Note: the PDK is modified. The flow below ran on IHP SG13G2 with a modified .lib file, in which the cells' delays, pin capacitances and power were randomly rescaled. The results are therefore not those of the original IHP SG13G2. The other PDK files (.lef, .gds, wire RC) are unchanged.

<file path="src/rtl/result_uart_tx_if.sv">
// Read port of the result FIFO as seen by the UART drain.
// master = the reader (this block), slave = the FIFO side.
interface result_uart_tx_if;
  logic        fifo_empty;
  logic [15:0] fifo_dout;
  logic        fifo_rd_en;

  modport master (
    input  fifo_empty,
    input  fifo_dout,
    output fifo_rd_en
  );

  modport slave (
    output fifo_empty,
    output fifo_dout,
    input  fifo_rd_en
  );
endinterface

</file>
<file path="src/rtl/result_uart_tx.sv">
// Pops 16-bit ln(V) results from the result FIFO and sends each one
// as a 3-byte 8N1 UART frame: sync, high byte, low byte.
module result_uart_tx #(
  parameter int         CLKS_PER_BIT = 434,
  parameter logic [7:0] SYNC_BYTE    = 8'hA5
) (
  input  logic clk,
  input  logic rst_n,
  input  logic enable,
  result_uart_tx_if.master fifo,
  output logic tx,
  output logic busy
);

  localparam int CW =
    (CLKS_PER_BIT > 1) ? $clog2(CLKS_PER_BIT) : 1;
  localparam logic [CW-1:0] LAST = CW'(CLKS_PER_BIT - 1);

  typedef enum logic [2:0] {
    IDLE, READ, LATCH, START, DATA, STOP
  } state_t;

  state_t        state_q, state_d;
  logic [CW-1:0] cnt_q, cnt_d;
  logic [2:0]    bit_q, bit_d;
  logic [1:0]    byte_q, byte_d;
  logic [7:0]    shift_q, shift_d;
  logic [15:0]   word_q, word_d;
  logic          tx_q, tx_d;
  logic          rd_q, rd_d;
  logic          busy_q, busy_d;
  logic          bit_end;

  assign bit_end = (cnt_q == LAST);

  always_ff @(posedge clk or negedge rst_n) begin
    if (!rst_n) begin
      state_q <= IDLE;
      cnt_q   <= '0;
      bit_q   <= '0;
      byte_q  <= '0;
      shift_q <= '0;
      word_q  <= '0;
      tx_q    <= 1'b1;
      rd_q    <= 1'b0;
      busy_q  <= 1'b0;
    end else begin
      state_q <= state_d;
      cnt_q   <= cnt_d;
      bit_q   <= bit_d;
      byte_q  <= byte_d;
      shift_q <= shift_d;
      word_q  <= word_d;
      tx_q    <= tx_d;
      rd_q    <= rd_d;
      busy_q  <= busy_d;
    end
  end

  always_comb begin
    state_d = state_q;
    cnt_d   = cnt_q;
    bit_d   = bit_q;
    byte_d  = byte_q;
    shift_d = shift_q;
    word_d  = word_q;
    tx_d    = tx_q;
    rd_d    = 1'b0;
    busy_d  = busy_q;
    unique case (state_q)
      IDLE: begin
        tx_d = 1'b1;
        if (enable && !fifo.fifo_empty) begin
          state_d = READ;
          rd_d    = 1'b1;
          busy_d  = 1'b1;
        end
      end
      READ: state_d = LATCH;
      LATCH: begin
        // FIFO data is valid now; start bit goes out on this edge
        state_d = START;
        word_d  = fifo.fifo_dout;
        byte_d  = 2'd0;
        shift_d = SYNC_BYTE;
        tx_d    = 1'b0;
        cnt_d   = '0;
      end
      START: begin
        if (bit_end) begin
          cnt_d   = '0;
          bit_d   = 3'd0;
          tx_d    = shift_q[0];
          state_d = DATA;
        end else begin
          cnt_d = cnt_q + 1'b1;
        end
      end
      DATA: begin
        if (bit_end) begin
          cnt_d = '0;
          if (bit_q == 3'd7) begin
            tx_d    = 1'b1;
            state_d = STOP;
          end else begin
            bit_d   = bit_q + 3'd1;
            shift_d = shift_q >> 1;
            tx_d    = shift_q[1];
          end
        end else begin
          cnt_d = cnt_q + 1'b1;
        end
      end
      STOP: begin
        if (bit_end) begin
          cnt_d  = '0;
          byte_d = byte_q + 2'd1;
          if (byte_q == 2'd2) begin
            state_d = IDLE;
            busy_d  = 1'b0;
          end else begin
            shift_d = (byte_q == 2'd0) ? word_q[15:8]
                                       : word_q[7:0];
            tx_d    = 1'b0;
            state_d = START;
          end
        end else begin
          cnt_d = cnt_q + 1'b1;
        end
      end
      default: state_d = IDLE;
    endcase
  end

  assign tx              = tx_q;
  assign busy            = busy_q;
  assign fifo.fifo_rd_en = rd_q;

endmodule

</file>
<file path="src/flat_wrapper.sv">
// flat-port wrapper written by rule: the top's interface ports become plain ports
module result_uart_tx_flat 
#(
  parameter int         CLKS_PER_BIT = 434,
  parameter logic [7:0] SYNC_BYTE    = 8'hA5
)
  (clk, rst_n, enable, tx, busy, fifo_fifo_empty, fifo_fifo_dout, fifo_fifo_rd_en);
  result_uart_tx_if fifo_i ();
  input  logic clk;
  input  logic rst_n;
  input  logic enable;
  output logic tx;
  output logic busy;
  input wire logic [$bits(fifo_i.fifo_empty)-1:0] fifo_fifo_empty;
  input wire logic [$bits(fifo_i.fifo_dout)-1:0] fifo_fifo_dout;
  output wire logic [$bits(fifo_i.fifo_rd_en)-1:0] fifo_fifo_rd_en;
  assign fifo_i.fifo_empty = fifo_fifo_empty;
  assign fifo_i.fifo_dout = fifo_fifo_dout;
  assign fifo_fifo_rd_en = fifo_i.fifo_rd_en;
  result_uart_tx #(.CLKS_PER_BIT(CLKS_PER_BIT), .SYNC_BYTE(SYNC_BYTE)) u_core (.clk(clk), .rst_n(rst_n), .enable(enable), .fifo(fifo_i), .tx(tx), .busy(busy));
endmodule
</file>
<file path="config.mk">
export PLATFORM = ihp-sg13g2
export DESIGN_NAME = result_uart_tx_flat
export DESIGN_NICKNAME = d
export VERILOG_FILES = /design/src/rtl/result_uart_tx_if.sv /design/src/rtl/result_uart_tx.sv /design/src/flat_wrapper.sv
export SDC_FILE = /design/constraint.sdc
export NUM_CORES = 1
export LEC_CHECK = 0
export BUFFER_PORTS_ARGS = -buffer_cell sg13g2_buf_4
export CORE_AREA = 20 20 129 110
export CTS_BUF_LIST = sg13g2_buf_16
export DETAILED_ROUTE_END_ITERATION = 8
export DIE_AREA = 0 0 149 130
export LIB_FILES = /design/modified/sg13g2_stdcell_typ_1p20V_25C.lib
export PLACE_DENSITY = 0.66
export SYNTH_ARGS = -nofsm -noshare
export SYNTH_HDL_FRONTEND = slang
export SYNTH_SLANG_ARGS = --single-unit
</file>
<file path="constraint.sdc">
create_clock -name clk -period 0.8 [get_ports clk]
set_input_delay 0.08 -clock clk [delete_from_list [all_inputs] [get_ports clk]]
set_output_delay 0.08 -clock clk [all_outputs]
set_load 0.02 [all_outputs]
</file>
<file path="ihp-sg13g2_excerpts/config.mk">
# From ihp-sg13g2/config.mk (excerpt)
# The design's config.mk overrides what is set with ?=.
export DONT_USE_CELLS += \
sg13g2_lgcp_1 \
sg13g2_sighold \
sg13g2_slgcp_1 \
sg13g2_dfrbp_2
export MIN_ROUTING_LAYER    ?= Metal2
export MAX_ROUTING_LAYER    ?= Metal5
</file>
<file path="ihp-sg13g2_excerpts/tech.lef">
# From ihp-sg13g2/lef/sg13g2_tech.lef (excerpt)
LAYER Metal1
  TYPE ROUTING ;
  DIRECTION HORIZONTAL ;
  PITCH 0.42 ;
  WIDTH 0.16 ;
END Metal1
LAYER Metal2
  TYPE ROUTING ;
  DIRECTION VERTICAL ;
  PITCH 0.48 ;
  WIDTH 0.20 ;
END Metal2
LAYER Metal3
  TYPE ROUTING ;
  DIRECTION HORIZONTAL ;
  PITCH 0.42 ;
  WIDTH 0.20 ;
END Metal3
LAYER Metal4
  TYPE ROUTING ;
  DIRECTION VERTICAL ;
  PITCH 0.48 ;
  WIDTH 0.20 ;
END Metal4
LAYER Metal5
  TYPE ROUTING ;
  DIRECTION HORIZONTAL ;
  PITCH 0.42 ;
  WIDTH 0.20 ;
END Metal5
# From ihp-sg13g2/lef/sg13g2_stdcell.lef (excerpt)
SITE CoreSite
  CLASS CORE ;
  SIZE 0.48 BY 3.78 ;
END CoreSite
</file>
<file path="ihp-sg13g2_excerpts/setRC.tcl">
# From ihp-sg13g2/setRC.tcl (excerpt)
# Resistance in kohm and capacitance in pF, per um of wire. Final timing uses extracted values instead.
set_layer_rc -layer Metal2 -resistance 2.53519E-03 -capacitance 1.69121E-04
set_layer_rc -layer Metal3 -resistance 1.54329E-03 -capacitance 1.82832E-04
set_layer_rc -layer Metal4 -resistance 6.31424E-04 -capacitance 1.66454E-04
set_layer_rc -layer Metal5 -resistance 6.84051E-04 -capacitance 8.57431E-05
set_wire_rc -signal -resistance 2.07259E-03 -capacitance 1.73072E-04
set_wire_rc -clock -resistance 2.48603E-03 -capacitance 1.44812E-04
</file>
<file path="ihp-sg13g2_excerpts/modified/cells.lib">
/* Modified .lib (not the original IHP SG13G2 values) */
/* Excerpt of the modified library that the flow read. It holds, for a selection of cell families,
   the type with the most instances after synthesis of the first run. Some cells of the worst setup
   path after layout of the first run are included. Some of that path's arcs have their delay table,
   with only the index points near the path's slews and loads. Of an arc's conditions, only those
   that set its delay on the path are kept. The other tables are samples, cut to their first index
   points. Other cells, attributes and tables are omitted. */
/* /design/modified/sg13g2_stdcell_typ_1p20V_25C.lib (modified) */
library (sg13g2_stdcell_typ_1p20V_25C) {
  delay_model : table_lookup;
  capacitive_load_unit (1,pf);
  leakage_power_unit : "1pW";
  time_unit : "1ns";
  voltage_unit : "1V";
  nom_voltage : 1.2;
  power_lut_template (POWER_7x7ds1) {
    variable_1 : input_transition_time;
    variable_2 : total_output_net_capacitance;
  }
  lu_table_template (TIMING_DELAY_7x7ds1) {
    variable_1 : input_net_transition;
    variable_2 : total_output_net_capacitance;
  }
  power_lut_template (passive_POWER_7x1ds1) {
    variable_1 : input_transition_time;
  }
  cell (sg13g2_a21oi_1) {
    area : 9.072;
    cell_leakage_power : 254.139;
    pin (Y) {
      direction : "output";
      function : "!((A1*A2)+B1)";
    }
    pin (A1) {
      direction : "input";
      capacitance : 0.00301392;
    }
    pin (A2) {
      direction : "input";
      capacitance : 0.00304949;
    }
    pin (B1) {
      direction : "input";
      capacitance : 0.00287829;
    }
  }
  cell (sg13g2_a221oi_1) {
    area : 14.5152;
    pin (Y) {
      direction : "output";
      function : "!((A1*A2)+(B1*B2)+C1)";
      timing () {
        related_pin : "B1";
        timing_sense : negative_unate;
        timing_type : combinational;
        when : "(A1 * !A2 * B2 * !C1)";
        cell_rise (TIMING_DELAY_7x7ds1) {
          index_1 ("0.0186, 0.0966");
          index_2 ("0.001, 0.0234, 0.039");
          values ( \
            "0.069668, 0.216249, 0.316665", \
            "0.0891366, 0.237944, 0.338794" \
          );
        }
      }
    }
    pin (A1) {
      direction : "input";
      capacitance : 0.00296655;
    }
    pin (A2) {
      direction : "input";
      capacitance : 0.00300247;
    }
    pin (B1) {
      direction : "input";
      capacitance : 0.00292453;
    }
    pin (B2) {
      direction : "input";
      capacitance : 0.00302059;
    }
    pin (C1) {
      direction : "input";
      capacitance : 0.0028559;
    }
  }
  cell (sg13g2_and2_1) {
    area : 9.072;
    cell_leakage_power : 198.158;
    pin (X) {
      direction : "output";
      function : "(A*B)";
    }
    pin (A) {
      direction : "input";
      capacitance : 0.00223745;
    }
    pin (B) {
      direction : "input";
      capacitance : 0.00223179;
    }
  }
  cell (sg13g2_and3_1) {
    area : 12.7008;
    pin (X) {
      direction : "output";
      function : "(A*B*C)";
      timing () {
        related_pin : "C";
        timing_sense : positive_unate;
        timing_type : combinational;
        cell_rise (TIMING_DELAY_7x7ds1) {
          index_1 ("0.0186, 0.0966, 0.174");
          index_2 ("0.001, 0.0234");
          values ( \
            "0.0885508, 0.153359", \
            "0.11352, 0.178889", \
            "0.13139, 0.198013" \
          );
        }
      }
    }
    pin (A) {
      direction : "input";
      capacitance : 0.00223143;
    }
    pin (B) {
      direction : "input";
      capacitance : 0.00221268;
    }
    pin (C) {
      direction : "input";
      capacitance : 0.00221978;
    }
  }
  cell (sg13g2_and4_2) {
    area : 16.3296;
    pin (X) {
      direction : "output";
      function : "(A*B*C*D)";
      timing () {
        related_pin : "D";
        timing_sense : positive_unate;
        timing_type : combinational;
        cell_rise (TIMING_DELAY_7x7ds1) {
          index_1 ("0.0186, 0.0966, 0.174");
          index_2 ("0.001, 0.0468");
          values ( \
            "0.144471, 0.229569", \
            "0.169076, 0.254495", \
            "0.187748, 0.273855" \
          );
        }
      }
    }
    pin (A) {
      direction : "input";
      capacitance : 0.00208883;
    }
    pin (B) {
      direction : "input";
      capacitance : 0.00219347;
    }
    pin (C) {
      direction : "input";
      capacitance : 0.00219154;
    }
    pin (D) {
      direction : "input";
      capacitance : 0.00219745;
    }
  }
  cell (sg13g2_buf_1) {
    area : 7.2576;
    cell_leakage_power : 222.84;
    pin (X) {
      direction : "output";
      function : "A";
    }
    pin (A) {
      direction : "input";
      capacitance : 0.00167491;
    }
  }
  cell (sg13g2_buf_8) {
    area : 23.5872;
    pin (X) {
      direction : "output";
      function : "A";
      timing () {
        related_pin : "A";
        timing_sense : positive_unate;
        timing_type : combinational;
        cell_rise (TIMING_DELAY_7x7ds1) {
          index_1 ("0.0186, 0.0966");
          index_2 ("0.001, 0.1872");
          values ( \
            "0.0463724, 0.10683", \
            "0.0777532, 0.139187" \
          );
        }
      }
    }
    pin (A) {
      direction : "input";
      capacitance : 0.00633868;
    }
  }
  cell (sg13g2_dfrbpq_1) {
    area : 48.9888;
    cell_leakage_power : 1189.5;
    pin (Q) {
      direction : "output";
      function : "IQ";
    }
    pin (CLK) {
      direction : "input";
      capacitance : 0.00285277;
      internal_power () {
        rise_power (passive_POWER_7x1ds1) {
          index_1 ("0.0186, 0.0966, 0.174");
          values ( \
            "0.0104945, 0.0101275, 0.0101526" \
          );
        }
      }
    }
    pin (D) {
      direction : "input";
      capacitance : 0.00146221;
    }
    pin (RESET_B) {
      direction : "input";
      capacitance : 0.00523926;
    }
    ff (IQ,IQN) {
      clear : "RESET_B'";
      clocked_on : "CLK";
      next_state : "D";
    }
  }
  cell (sg13g2_dfrbpq_2) {
    area : 50.8032;
    pin (Q) {
      direction : "output";
      function : "IQ";
      timing () {
        related_pin : "CLK";
        timing_sense : non_unate;
        timing_type : rising_edge;
        cell_rise (TIMING_DELAY_7x7ds1) {
          index_1 ("0.0186, 0.0966");
          index_2 ("0.001, 0.0468, 0.078");
          values ( \
            "0.0971378, 0.138762, 0.164026", \
            "0.118916, 0.160535, 0.18578" \
          );
        }
      }
    }
    pin (CLK) {
      direction : "input";
      capacitance : 0.00286243;
    }
    pin (D) {
      direction : "input";
      capacitance : 0.00146598;
    }
    pin (RESET_B) {
      direction : "input";
      capacitance : 0.00528464;
    }
    ff (IQ,IQN) {
      clear : "RESET_B'";
      clocked_on : "CLK";
      next_state : "D";
    }
  }
  cell (sg13g2_inv_1) {
    area : 5.4432;
    cell_leakage_power : 93.2447;
    pin (Y) {
      direction : "output";
      function : "!(A)";
      timing () {
        related_pin : "A";
        timing_sense : negative_unate;
        timing_type : combinational;
        cell_rise (TIMING_DELAY_7x7ds1) {
          index_1 ("0.0186, 0.0966");
          index_2 ("0.001, 0.0234");
          values ( \
            "0.0113106, 0.0466933", \
            "0.0219084, 0.0700585" \
          );
        }
      }
    }
    pin (A) {
      direction : "input";
      capacitance : 0.0026954;
    }
  }
  cell (sg13g2_mux2_1) {
    area : 18.144;
    cell_leakage_power : 569.043;
    pin (X) {
      direction : "output";
      function : "(!S*A0)+(S*A1)";
      timing () {
        related_pin : "A0";
        timing_sense : positive_unate;
        timing_type : combinational;
        cell_rise (TIMING_DELAY_7x7ds1) {
          index_1 ("0.0186, 0.0966");
          index_2 ("0.001, 0.0234");
          values ( \
            "0.0419918, 0.0795274", \
            "0.0608677, 0.0985802" \
          );
        }
      }
      internal_power () {
        related_pin : "S";
        rise_power (POWER_7x7ds1) {
          index_1 ("0.0186, 0.0966");
          index_2 ("0.001, 0.0234, 0.039");
          values ( \
            "0.00762449, 0.00794419, 0.00796729", \
            "0.00754776, 0.00785125, 0.00790031" \
          );
        }
      }
    }
    pin (A0) {
      direction : "input";
      capacitance : 0.00264152;
    }
    pin (A1) {
      direction : "input";
      capacitance : 0.00274038;
    }
    pin (S) {
      direction : "input";
      capacitance : 0.00479779;
    }
  }
  cell (sg13g2_nand2_1) {
    area : 7.2576;
    cell_leakage_power : 144.617;
    pin (Y) {
      direction : "output";
      function : "!(A*B)";
    }
    pin (A) {
      direction : "input";
      capacitance : 0.0023376;
    }
    pin (B) {
      direction : "input";
      capacitance : 0.00241228;
    }
  }
  cell (sg13g2_nand4_1) {
    area : 10.8864;
    pin (Y) {
      direction : "output";
      function : "!(A*B*C*D)";
      timing () {
        related_pin : "D";
        timing_sense : negative_unate;
        timing_type : combinational;
        cell_fall (TIMING_DELAY_7x7ds1) {
          index_1 ("0.0186, 0.0966");
          index_2 ("0.001, 0.0234, 0.039");
          values ( \
            "0.0613877, 0.193059, 0.283745", \
            "0.0805076, 0.214589, 0.305542" \
          );
        }
      }
    }
    pin (A) {
      direction : "input";
      capacitance : 0.00232553;
    }
    pin (B) {
      direction : "input";
      capacitance : 0.00243838;
    }
    pin (C) {
      direction : "input";
      capacitance : 0.00245355;
    }
    pin (D) {
      direction : "input";
      capacitance : 0.00242947;
    }
  }
  cell (sg13g2_nor2_1) {
    area : 7.2576;
    cell_leakage_power : 116.922;
    pin (Y) {
      direction : "output";
      function : "!(A+B)";
      timing () {
        related_pin : "A";
        timing_sense : negative_unate;
        timing_type : combinational;
        cell_rise (TIMING_DELAY_7x7ds1) {
          index_1 ("0.0186, 0.0966");
          index_2 ("0.001, 0.0234, 0.039");
          values ( \
            "0.0360752, 0.148709, 0.225919", \
            "0.0564251, 0.175474, 0.252944" \
          );
        }
      }
    }
    pin (A) {
      direction : "input";
      capacitance : 0.0031319;
    }
    pin (B) {
      direction : "input";
      capacitance : 0.00300663;
    }
  }
  cell (sg13g2_o21ai_1) {
    area : 9.072;
    cell_leakage_power : 208.956;
    pin (Y) {
      direction : "output";
      function : "!((A1+A2)*B1)";
      timing () {
        related_pin : "A1";
        timing_sense : negative_unate;
        timing_type : combinational;
        cell_rise (TIMING_DELAY_7x7ds1) {
          index_1 ("0.0186, 0.0966, 0.174");
          index_2 ("0.001, 0.0234");
          values ( \
            "0.0474575, 0.158775", \
            "0.0676973, 0.181783", \
            "0.0808576, 0.201473" \
          );
        }
      }
      internal_power () {
        related_pin : "B1";
        rise_power (POWER_7x7ds1) {
          index_1 ("0.0186, 0.0966");
          index_2 ("0.001, 0.0234, 0.039");
          values ( \
            "0.0012946, 0.00168719, 0.00168136", \
            "0.00117737, 0.00150676, 0.00153655" \
          );
        }
      }
    }
    pin (A1) {
      direction : "input";
      capacitance : 0.00269724;
    }
    pin (A2) {
      direction : "input";
      capacitance : 0.00267248;
    }
    pin (B1) {
      direction : "input";
      capacitance : 0.0025677;
    }
  }
  cell (sg13g2_or4_1) {
    area : 14.5152;
    cell_leakage_power : 278.004;
    pin (X) {
      direction : "output";
      function : "(A+B+C+D)";
      timing () {
        related_pin : "A";
        timing_sense : positive_unate;
        timing_type : combinational;
        cell_rise (TIMING_DELAY_7x7ds1) {
          index_1 ("0.0186, 0.0966, 0.174");
          index_2 ("0.001, 0.0234");
          values ( \
            "0.0560665, 0.113869", \
            "0.0918229, 0.149498", \
            "0.116531, 0.175231" \
          );
        }
      }
    }
    pin (A) {
      direction : "input";
      capacitance : 0.00256197;
    }
    pin (B) {
      direction : "input";
      capacitance : 0.00247218;
    }
    pin (C) {
      direction : "input";
      capacitance : 0.00243975;
    }
    pin (D) {
      direction : "input";
      capacitance : 0.00235847;
    }
  }
  cell (sg13g2_xor2_1) {
    area : 14.5152;
    cell_leakage_power : 410.294;
    pin (X) {
      direction : "output";
      function : "(A^B)";
      timing () {
        related_pin : "A";
        timing_sense : non_unate;
        timing_type : combinational;
        cell_rise (TIMING_DELAY_7x7ds1) {
          index_1 ("0.0186, 0.0966, 0.174");
          index_2 ("0.001, 0.0234, 0.039");
          values ( \
            "0.0305376, 0.0991468, 0.146137", \
            "0.0454166, 0.116359, 0.163502", \
            "0.054522, 0.130848, 0.178385" \
          );
        }
      }
    }
    pin (A) {
      direction : "input";
      capacitance : 0.00620489;
    }
    pin (B) {
      direction : "input";
      capacitance : 0.00554646;
    }
  }
}
</file>
(results with the modified .lib)
# Cells and area after synthesis of the first run, for the excerpt's cell types
[synth_cell_usage] cell_type="dfrbpq_1" n=44 area_um2=2155.5
[synth_cell_usage] cell_type="mux2_1" n=42 area_um2=762.0
[synth_cell_usage] cell_type="o21ai_1" n=15 area_um2=136.1
[synth_cell_usage] cell_type="nand2_1" n=12 area_um2=87.1
[synth_cell_usage] cell_type="nor2_1" n=12 area_um2=87.1
[synth_cell_usage] cell_type="a21oi_1" n=10 area_um2=90.7
[synth_cell_usage] cell_type="and2_1" n=7 area_um2=63.5
[synth_cell_usage] cell_type="buf_1" n=6 area_um2=43.5
[synth_cell_usage] cell_type="xor2_1" n=5 area_um2=72.6
[synth_cell_usage] cell_type="inv_1" n=5 area_um2=27.2
[synth_cell_usage] cell_type="nand4_1" n=4 area_um2=43.5
[synth_cell_usage] cell_type="buf_8" n=2 area_um2=47.2
[synth_cell_usage] cell_type="a221oi_1" n=2 area_um2=29.0
[synth_cell_usage] cell_type="or4_1" n=2 area_um2=29.0
[synth_cell_usage] cell_type="and3_1" n=2 area_um2=25.4
[synth_cell_usage] cell_type="types not in the excerpt (14)" n=43 area_um2=439.0
[synth_cell_usage] cell_type="all cells" n=213 area_um2=4138.6

# Cell delays on the worst setup path of the routed design of the first run
# Extracted parasitics: loads include the wires, and delays are computed at the effective capacitance, not at the whole load.
[layout_launch] path_type="register to register" launch_clk_at_ns=0.1211
[layout_path_arcs] cell_type="dfrbpq_2" arc="CLK -> Q" edges="rise -> rise" wire_delay_in_ns=0.0000 input_transition_ns=0.0174 load_cap_pF=0.0178 arc_delay_ns=0.1120
[layout_path_arcs] cell_type="and4_2" arc="D -> X" edges="rise -> rise" wire_delay_in_ns=0.0001 input_transition_ns=0.0283 load_cap_pF=0.0191 arc_delay_ns=0.1810
[layout_path_arcs] cell_type="and3_1" arc="C -> X" edges="rise -> rise" wire_delay_in_ns=0.0003 input_transition_ns=0.0613 load_cap_pF=0.0144 arc_delay_ns=0.1411
[layout_path_arcs] cell_type="buf_8" arc="A -> X" edges="rise -> rise" wire_delay_in_ns=0.0002 input_transition_ns=0.0647 load_cap_pF=0.0205 arc_delay_ns=0.0713
[layout_path_arcs] cell_type="nand4_1" arc="D -> Y" edges="rise -> fall" wire_delay_in_ns=0.0002 input_transition_ns=0.0211 load_cap_pF=0.0046 arc_delay_ns=0.0829
[layout_path_arcs] cell_type="a221oi_1" arc="B1 -> Y" edges="fall -> rise" wire_delay_in_ns=0.0001 input_transition_ns=0.0721 load_cap_pF=0.0026 arc_delay_ns=0.0940
[layout_capture] arrival_time_ns=0.8042 required_time_ns=0.8449 slack_ns=0.0407

(results with the modified .lib)
==> results of run 1 <==
## Yosys cell counts
library cell  number
dfrbpq_1          44
mux2_1            42
o21ai_1           15
nand2_1           12
nor2_1            12
a21oi_1           10
and2_1             7
nand3_1            7
buf_1              6
nand2b_1           6
nor2b_1            6
buf_2              5
inv_1              5
xor2_1             5
nand4_1            4
nor3_1             4
nand3b_1           3
a221oi_1           2
and3_1             2
and4_1             2
buf_8              2
nor4_1             2
or2_1              2
or3_1              2
or4_1              2
a21o_1             1
a22oi_1            1
buf_4              1
xnor2_1            1
## path summary, 6_finish.rpt
check,from,to,cells after the start
max,u_core.cnt_q[4],u_core.byte_q[1],5
min,fifo_fifo_dout[12],u_core.word_q[12],2
max reg2reg,u_core.cnt_q[4],u_core.byte_q[1],5
min reg2reg,u_core.word_q[6],u_core.word_q[6],1
max in group asynchronous,rst_n,u_core.bit_q[0],3
min in group asynchronous,rst_n,u_core.state_q[0],1
## power by group through the flow
| stage | Combinational [mW] | Clock, mW | Sequential (mW) |
|---|---|---|---|
| floorplan | 0.0370 | 0 | 2.79 |
| global placement | 0.121 | 0 | 2.80 |
| detailed placement | 0.122 | 0 | 2.80 |
| CTS | 0.124 | 2.17 | 2.78 |
| global route | 0.133 | 2.26 | 2.79 |
| finish | 0.123 | 2.14 | 2.78 |
## repair_timing
action / 4_1_cts / 5_1_grt
setup buffers: 0 / 1
gates resized for setup: 1 / 3
pin swaps: 0 / 1
endpoints found under the setup margin: 1 / 11
## state kept, by name, summed over array words and instances, names as in the netlist
name,cells
u_core.bit_q,3
u_core.busy,1
u_core.byte_q,2
u_core.cnt_q,9
u_core.fifo.fifo_rd_en,1
u_core.shift_q,8
u_core.state_q,3
u_core.tx,1
u_core.word_q,16
## worst max-delay path, delay by kind of cell (launching register included)
kind	cells	cell delay, ns
flip-flops	1	0.11
buffers and inverters	1	0.07
AND/OR/NAND/NOR	3	0.40
AO/OA/AOI/OAI	1	0.09
## area by class of cell
cell class              instances  area (µm²)
fillers                       516        4410
flip-flops and latches         44        2160
multi-input cells             150        1810
repair buffers                 55         588
clock buffers                   9         408
inverters                       5        27.2
clock inverters                 4        21.8
## per-stage QoR
stage	util, %	total power [mW]	area (µm²)	hold WS (ns)
2_1_floorplan	-	2.83	4140	0.136
3_3_place_gp	48.3	2.92	4550	0.170
3_5_place_dp	48.3	2.92	4550	0.170
4_1_cts	52.9	5.08	4990	0.0699
5_1_grt	53.2	5.18	5020	0.0673
6_report	53.2	5.04	5020	0.0770
## logic make-up (layout without fill, tap and decap cells)
| logic type | Yosys count | after routing |
|---|---|---|
| xor gates and xnor gates | 6 | 6 |
| and+or+nand+nor | 73 | 73 |
| buffers and inverters | 19 | 73 |
| AOI/OAI and AO/OA | 29 | 29 |
| muxes | 42 | 42 |
| DFF | 44 | 44 |
## layer usage
layer,wire length (µm),vias to the layer above,track usage [%]
Metal1,-,892,-
Metal2,3270,739,11.3
Metal3,3160,22,8.63
Metal4,70,0,0
Metal5,0,-,0
==> out/qor.csv, run 1 <==
stage;metric;value;unit
clock_network;CTS root buf;buf_16;
logic_synthesis;Seq cells post-synth;44;
clock_network;Post-CTS Hold Buffers;0;
worst_setup_path;R2R setup slack;0.04;ns
timing;RSZ-0062 raised after global routing;false;
die;Row Count;23;
die;tapcells inserted;0;
global_routing;vias in the first global route;1744;
timing;final hold violations;0;
timing;max-slew violations;0;
worst_setup_path;Arr. time, crit path;0.80;ns
timing;slew at the pin closest to its max-slew limit;0.185;ns
logic_synthesis;synthesized cell area;0.00414;mm²
worst_setup_path;critical path type;reg2reg;
timing;setup ws final;0.0407;ns
die;initial core utilization;43.9;%
logic_synthesis;synthesis warning total;1;
drt;WL/cell;24.4;µm
clock_network;Clock Latency Late Sink;0.12;ns
power_and_ir_drop;maximum VDD drop;0.00936;V
global_routing;pin count of the biggest net entering global routing;9;
clock_network;CTS Sinks;44;
place;Post-DP HPWL;4890;µm
logic_synthesis;Yosys top cell area share;52.1;%
timing;pins over their fanout limit;0;
worst_setup_path;CP Launch Type;flop;
drt;vias per cell;6.19;
final_layout;commonest cells after routing, fill and taps aside;dfrbpq_1 (43), mux2_1 (42), buf_1 (25);
power_and_ir_drop;Clk pwr share;42.4;%
die;die area;0.0194;mm²
status;outcome;completed;
power_and_ir_drop;sequential power share;55.2;%
final_layout;most common cell after layout, fill and taps aside;dfrbpq_1;
clock_network;Bufs on Longest Clock Path;2;
die;die height;130;µm
drt;Antenna Nets Post-Route;0;
global_routing;first-pass GRT wire length;10700;µm
drt;initial drt markers;87;
logic_synthesis;largest family of logic cells by synthesized area;multiplexers;
place;final RePlAce weighted congestion;0.493;
timing;Final min period;0.759;ns
drt;first-pass iteration count of the detailed router;4;
final_layout;share of post-route cells with drive strength above 1;15.7;%
logic_synthesis;mux contribution to synthesized area;18.4;%
power_and_ir_drop;Cell Int Power;4.36;mW
global_routing;Congestion Overflow GR;0;
logic_synthesis;Synth Instances;213;
min_path;Hold WC Path Type;in2reg;
worst_setup_path;crit-path max cell delay;0.18;ns
timing;Slew HR;92.6;%
worst_setup_path;crit-path cells;and4_2 -> and3_1 -> buf_8 -> nand4_1 -> a221oi_1;
worst_setup_path;Req. time, crit path;0.84;ns
timing;fmax;1320;MHz
timing;setup TNS;0;ns
drt;total number of vias;1653;
clock_network;Clock transition at path regs;0.02;ns
global_routing;Global Route Usage Sum;4.91;%
final_layout;# nets final;285;
logic_synthesis;compound-cell area share of the yosys netlist;6.75;%
die;Die X;149;µm
logic_synthesis;Post-Syn Nets;233;
logic_synthesis;Avg Cell Area, Syn;19.4;µm²
final_layout;area grow syn2layout;21.2;%
place;# port buffers;22;
die;core footprint;0.00943;mm²
run;max-cap violations;0;
power_and_ir_drop;pwr dens;1010;mW/mm²
final_layout;n_diodes;0;
timing;Setup violations, final;0;
worst_setup_path;CP max-delay cell;and4_2;
clock_network;number of buffers created by CTS;9;
final_layout;Final Non-Filler Cells;267;
logic_synthesis;simple-gate share of the synthesized area;16.4;%
timing;Final period util;94.9;%
logic_synthesis;synth unique cells;29;
power_and_ir_drop;leak pwr;490;nW
power_and_ir_drop;combinational share of power;2.4;%
drt;total wire length;6510;µm
logic_synthesis;sequential fraction of the synthesis area;52.1;%
logic_synthesis;XOR/XNOR Fraction of Synth Area;2.10;%
power_and_ir_drop;Sw Pwr;0.680;mW
global_routing;initial antenna violation count;0;
place;Place WS;0.00282;ns
power_and_ir_drop;Switching Share;13.5;%
clock_network;H-tree Lvls;3;
drt;Residual DRC;0;
worst_setup_path;Max FO, Critical Path;5;
worst_setup_path;critical path endpoint category;flop;
timing;skew final;0.00152;ns
place;DP Cell Count;253;
logic_synthesis;top cells by area, synth;dfrbpq_1 (52%), mux2_1 (18%), o21ai_1 (3.3%);
die;I/O Pins;23;
clock_network;CTS tree;built;
logic_synthesis;post-synth top area cell;dfrbpq_1;
(Power assumes the default switching activity.)
==> inputs of run 2 (changes only) <==
--- a/config.mk
+++ b/config.mk
@@ -8,10 +8,11 @@
 export BUFFER_PORTS_ARGS = -buffer_cell sg13g2_buf_4
 export CORE_AREA = 20 20 129 110
 export CTS_BUF_LIST = sg13g2_buf_16
+export CTS_CLUSTER_SIZE = 8
 export DETAILED_ROUTE_END_ITERATION = 8
 export DIE_AREA = 0 0 149 130
 export LIB_FILES = /design/modified/sg13g2_stdcell_typ_1p20V_25C.lib
-export PLACE_DENSITY = 0.66
+export RECOVER_POWER = 100
 export SYNTH_ARGS = -nofsm -noshare
 export SYNTH_HDL_FRONTEND = slang
 export SYNTH_SLANG_ARGS = --single-unit
==> constraint.sdc (replaced) <==
create_clock -name clk -period 0.9 [get_ports clk]
set_input_delay 0.09 -clock clk [delete_from_list [all_inputs] [get_ports clk]]
set_output_delay 0.09 -clock clk [all_outputs]
set_load 0.02 [all_outputs]
(results with the modified .lib)
==> run 2 against run 1 <==
Effect of this change:
- flip-flop and latch count unchanged
- routed wire length shrank 1.5%
- count of clock-buffer cells in the layout is the same
- first-iteration DRC count fell by 36%
- power is 11% lower
- via count down 1.8%
- non-clock buffer count shrank 9
- core utilization fell by 1.4 points
- die area unchanged
- register-to-register slack improved by 0.04 ns
- critical path depth unchanged
- final area shrank 2.6%
- largest cell class unchanged
==> out/qor.csv, run 2 (synthesized netlist as in run 1, its figures left out) <==
stage;metric;value;unit;change
status;outcome;completed;;unchanged
timing;setup TNS;0;ns;unchanged
power_and_ir_drop;Pwr Total;4.49;mW;was 5.04 mW
worst_setup_path;Critical Path Stages;5;;unchanged
die;die height;130;µm;unchanged
die;tapcells inserted;0;;unchanged
min_path;hold_sp;fifo_fifo_dout[8];;was fifo_fifo_dout[12]
worst_setup_path;CP top delay family;simple AND/OR/NAND/NOR gates;;unchanged
run;max-cap violations;0;;unchanged
timing;slew at the pin closest to its max-slew limit;0.192;ns;was 0.185 ns
power_and_ir_drop;maximum VDD drop;0.00514;V;was 0.00936 V
worst_setup_path;Req. time, crit path;0.95;ns;was 0.84 ns
clock_network;CTS Sinks;44;;unchanged
power_and_ir_drop;Clk pwr share;42.5;%;was 42.4%
global_routing;pin count of the biggest net entering global routing;9;;unchanged
global_routing;Global Route Usage Sum;4.94;%;was 4.91%
clock_network;Clock transition at path regs;0.02;ns;about the same
clock_network;CTS root buf;buf_16;;unchanged
final_layout;Final Non-Filler Cells;258;;was 267
timing;Final period util;91.2;%;was 94.9%
min_path;Hold WC Path Type;in2reg;;unchanged
worst_setup_path;Arr. time, crit path;0.87;ns;was 0.80 ns
global_routing;vias in the first global route;1738;;was 1,744
place;Post-DP HPWL;4870;µm;was 4890 µm
clock_network;Clock Latency Late Sink;0.12;ns;about the same
power_and_ir_drop;pwr dens;918;mW/mm²;was 1010 mW/mm²
clock_network;Post-CTS Hold Buffers;0;;unchanged
die;Row Count;23;;unchanged
timing;pins over their fanout limit;0;;unchanged
power_and_ir_drop;Sw Pwr;0.609;mW;was 0.680 mW
drt;vias per cell;6.29;;was 6.19
worst_setup_path;crit-path cells;nor3_1 -> and3_1 -> buf_1 -> nand4_1 -> a221oi_1;;was and4_2 -> and3_1 -> buf_8 -> nand4_1 -> a221oi_1
final_layout;n_diodes;0;;unchanged
timing;Final min period;0.821;ns;was 0.759 ns
power_and_ir_drop;sequential power share;55.1;%;was 55.2%
power_and_ir_drop;Switching Share;13.6;%;was 13.5%
final_layout;Largest Register;u_core.word_q;;unchanged
worst_setup_path;Max FO, Critical Path;5;;unchanged
clock_network;CTS resizes;0;;was 1
drt;total number of vias;1623;;was 1,653
place;DP Cell Count;245;;was 253
drt;WL/cell;24.8;µm;was 24.4 µm
final_layout;commonest cells after routing, fill and taps aside;dfrbpq_1 (44), mux2_1 (42), buf_1 (26);;was dfrbpq_1 (43), mux2_1 (42), buf_1 (25)
worst_setup_path;CP bufs+invs;1;;unchanged
drt;Antenna Nets Post-Route;0;;unchanged
drt;total wire length;6410;µm;was 6510 µm
final_layout;most common cell after layout, fill and taps aside;dfrbpq_1;;unchanged
clock_network;H-tree Lvls;3;;unchanged
timing;Setup violations, final;0;;unchanged
drt;first-pass iteration count of the detailed router;4;;unchanged
die;die area;0.0194;mm²;unchanged
die;initial core utilization;43.9;%;unchanged
clock_network;CTS tree;built;;unchanged
drt;Residual DRC;0;;unchanged
global_routing;Congestion Overflow GR;0;;unchanged
global_routing;first-pass GRT wire length;10600;µm;was 10,700 µm
worst_setup_path;CP startpoint;u_core.cnt_q[1];;was u_core.cnt_q[4]
worst_setup_path;critical path endpoint category;flop;;unchanged
final_layout;biggest regs;u_core.word_q (16), u_core.cnt_q (9), u_core.shift_q (8);;unchanged
final_layout;area grow syn2layout;18.1;%;was 21.2%
die;I/O Pins;23;;unchanged
clock_network;Bufs on Longest Clock Path;2;;unchanged
die;core footprint;0.00943;mm²;unchanged
worst_setup_path;CP Launch Type;flop;;unchanged
drt;initial drt markers;56;;was 87
place;final RePlAce weighted congestion;0.494;;was 0.493
worst_setup_path;crit-path max cell delay;0.18;ns;about the same
timing;fmax;1220;MHz;was 1320 MHz
final_layout;# nets final;276;;was 285
final_layout;max reg flops;16;;unchanged
worst_setup_path;reg2reg path depth;5;;unchanged
power_and_ir_drop;Cell Int Power;3.88;mW;was 4.36 mW
timing;RSZ-0062 raised after global routing;false;;unchanged
power_and_ir_drop;combinational share of power;2.3;%;was 2.4%
worst_setup_path;CP max-delay cell;nor3_1;;was and4_2
timing;final hold violations;0;;unchanged
final_layout;fillcell total;507;;was 516
worst_setup_path;critical path type;reg2reg;;unchanged
place;# port buffers;22;;unchanged
timing;skew final;0.00174;ns;was 0.00152 ns
final_layout;share of post-route cells with drive strength above 1;11.2;%;was 15.7%
timing;Fin Hold WS;0.0876;ns;was 0.0770 ns
die;Die X;149;µm;unchanged
global_routing;initial antenna violation count;0;;unchanged
clock_network;Post-CTS Setup Inserts;0;;unchanged
power_and_ir_drop;leak pwr;501;nW;was 490 nW
timing;max-slew violations;0;;unchanged
clock_network;number of buffers created by CTS;9;;unchanged
min_path;hold depth;2;;unchanged
worst_setup_path;FF-to-FF Start;u_core.cnt_q[1];;was u_core.cnt_q[4]
timing;Slew HR;92.3;%;was 92.6%
run 2: stage by stage:
step,instance area (µm²),setup slack [ns],util [%]
finish,4890,0.0794,51.8
global route,4890,0.0140,51.8
CTS,4920,0.108,52.2
detailed placement,4490,0.0957,47.6
global placement,4490,0.118,47.6
floorplan,4140,0.185,-
run 2: worst reg2reg max path: stages (launching register included):
cell	delay, ns
dfrbpq_1	0.12
nor3_1	0.18
and3_1	0.15
buf_1	0.11
nand4_1	0.10
a221oi_1	0.09
run 2: path summary, 6_finish.rpt:
check | to | slack [ns]
min in group asynchronous | u_core.word_q[13] | 0.18
worst min-delay path | u_core.word_q[8] | 0.09
worst min register to register | u_core.word_q[1] | 0.17
worst max-delay path | u_core.byte_q[1] | 0.08
max in group asynchronous | u_core.cnt_q[1] | 0.29
worst max register to register | u_core.byte_q[1] | 0.08
run 2: metal layers:
| layer | up-vias | wire length (µm) | GRT usage, % |
|---|---|---|---|
| Metal5 | - | 0 | 0 |
| Metal4 | 0 | 89 | 0 |
| Metal3 | 18 | 3220 | 8.89 |
| Metal2 | 729 | 3100 | 11.1 |
| Metal1 | 876 | - | - |
run 2: layout make-up:
type	count	area [µm²]	share of cell area, %
flip-flops and latches	44	2160	44.1
multi-input cells	150	1810	36.9
repair buffers	46	468	9.58
clock buffers	9	408	8.35
inverters	5	27.2	0.557
clock inverters	4	21.8	0.446
run 2: power by group through the flow:
stage | clock network (mW) | logic, mW | registers (mW)
2_1_floorplan | 0 | 0.0329 | 2.48
3_5_place_dp | 0 | 0.108 | 2.49
3_3_place_gp | 0 | 0.107 | 2.49
6_report | 1.91 | 0.104 | 2.47
4_1_cts | 1.95 | 0.108 | 2.47
5_1_grt | 2.03 | 0.113 | 2.48
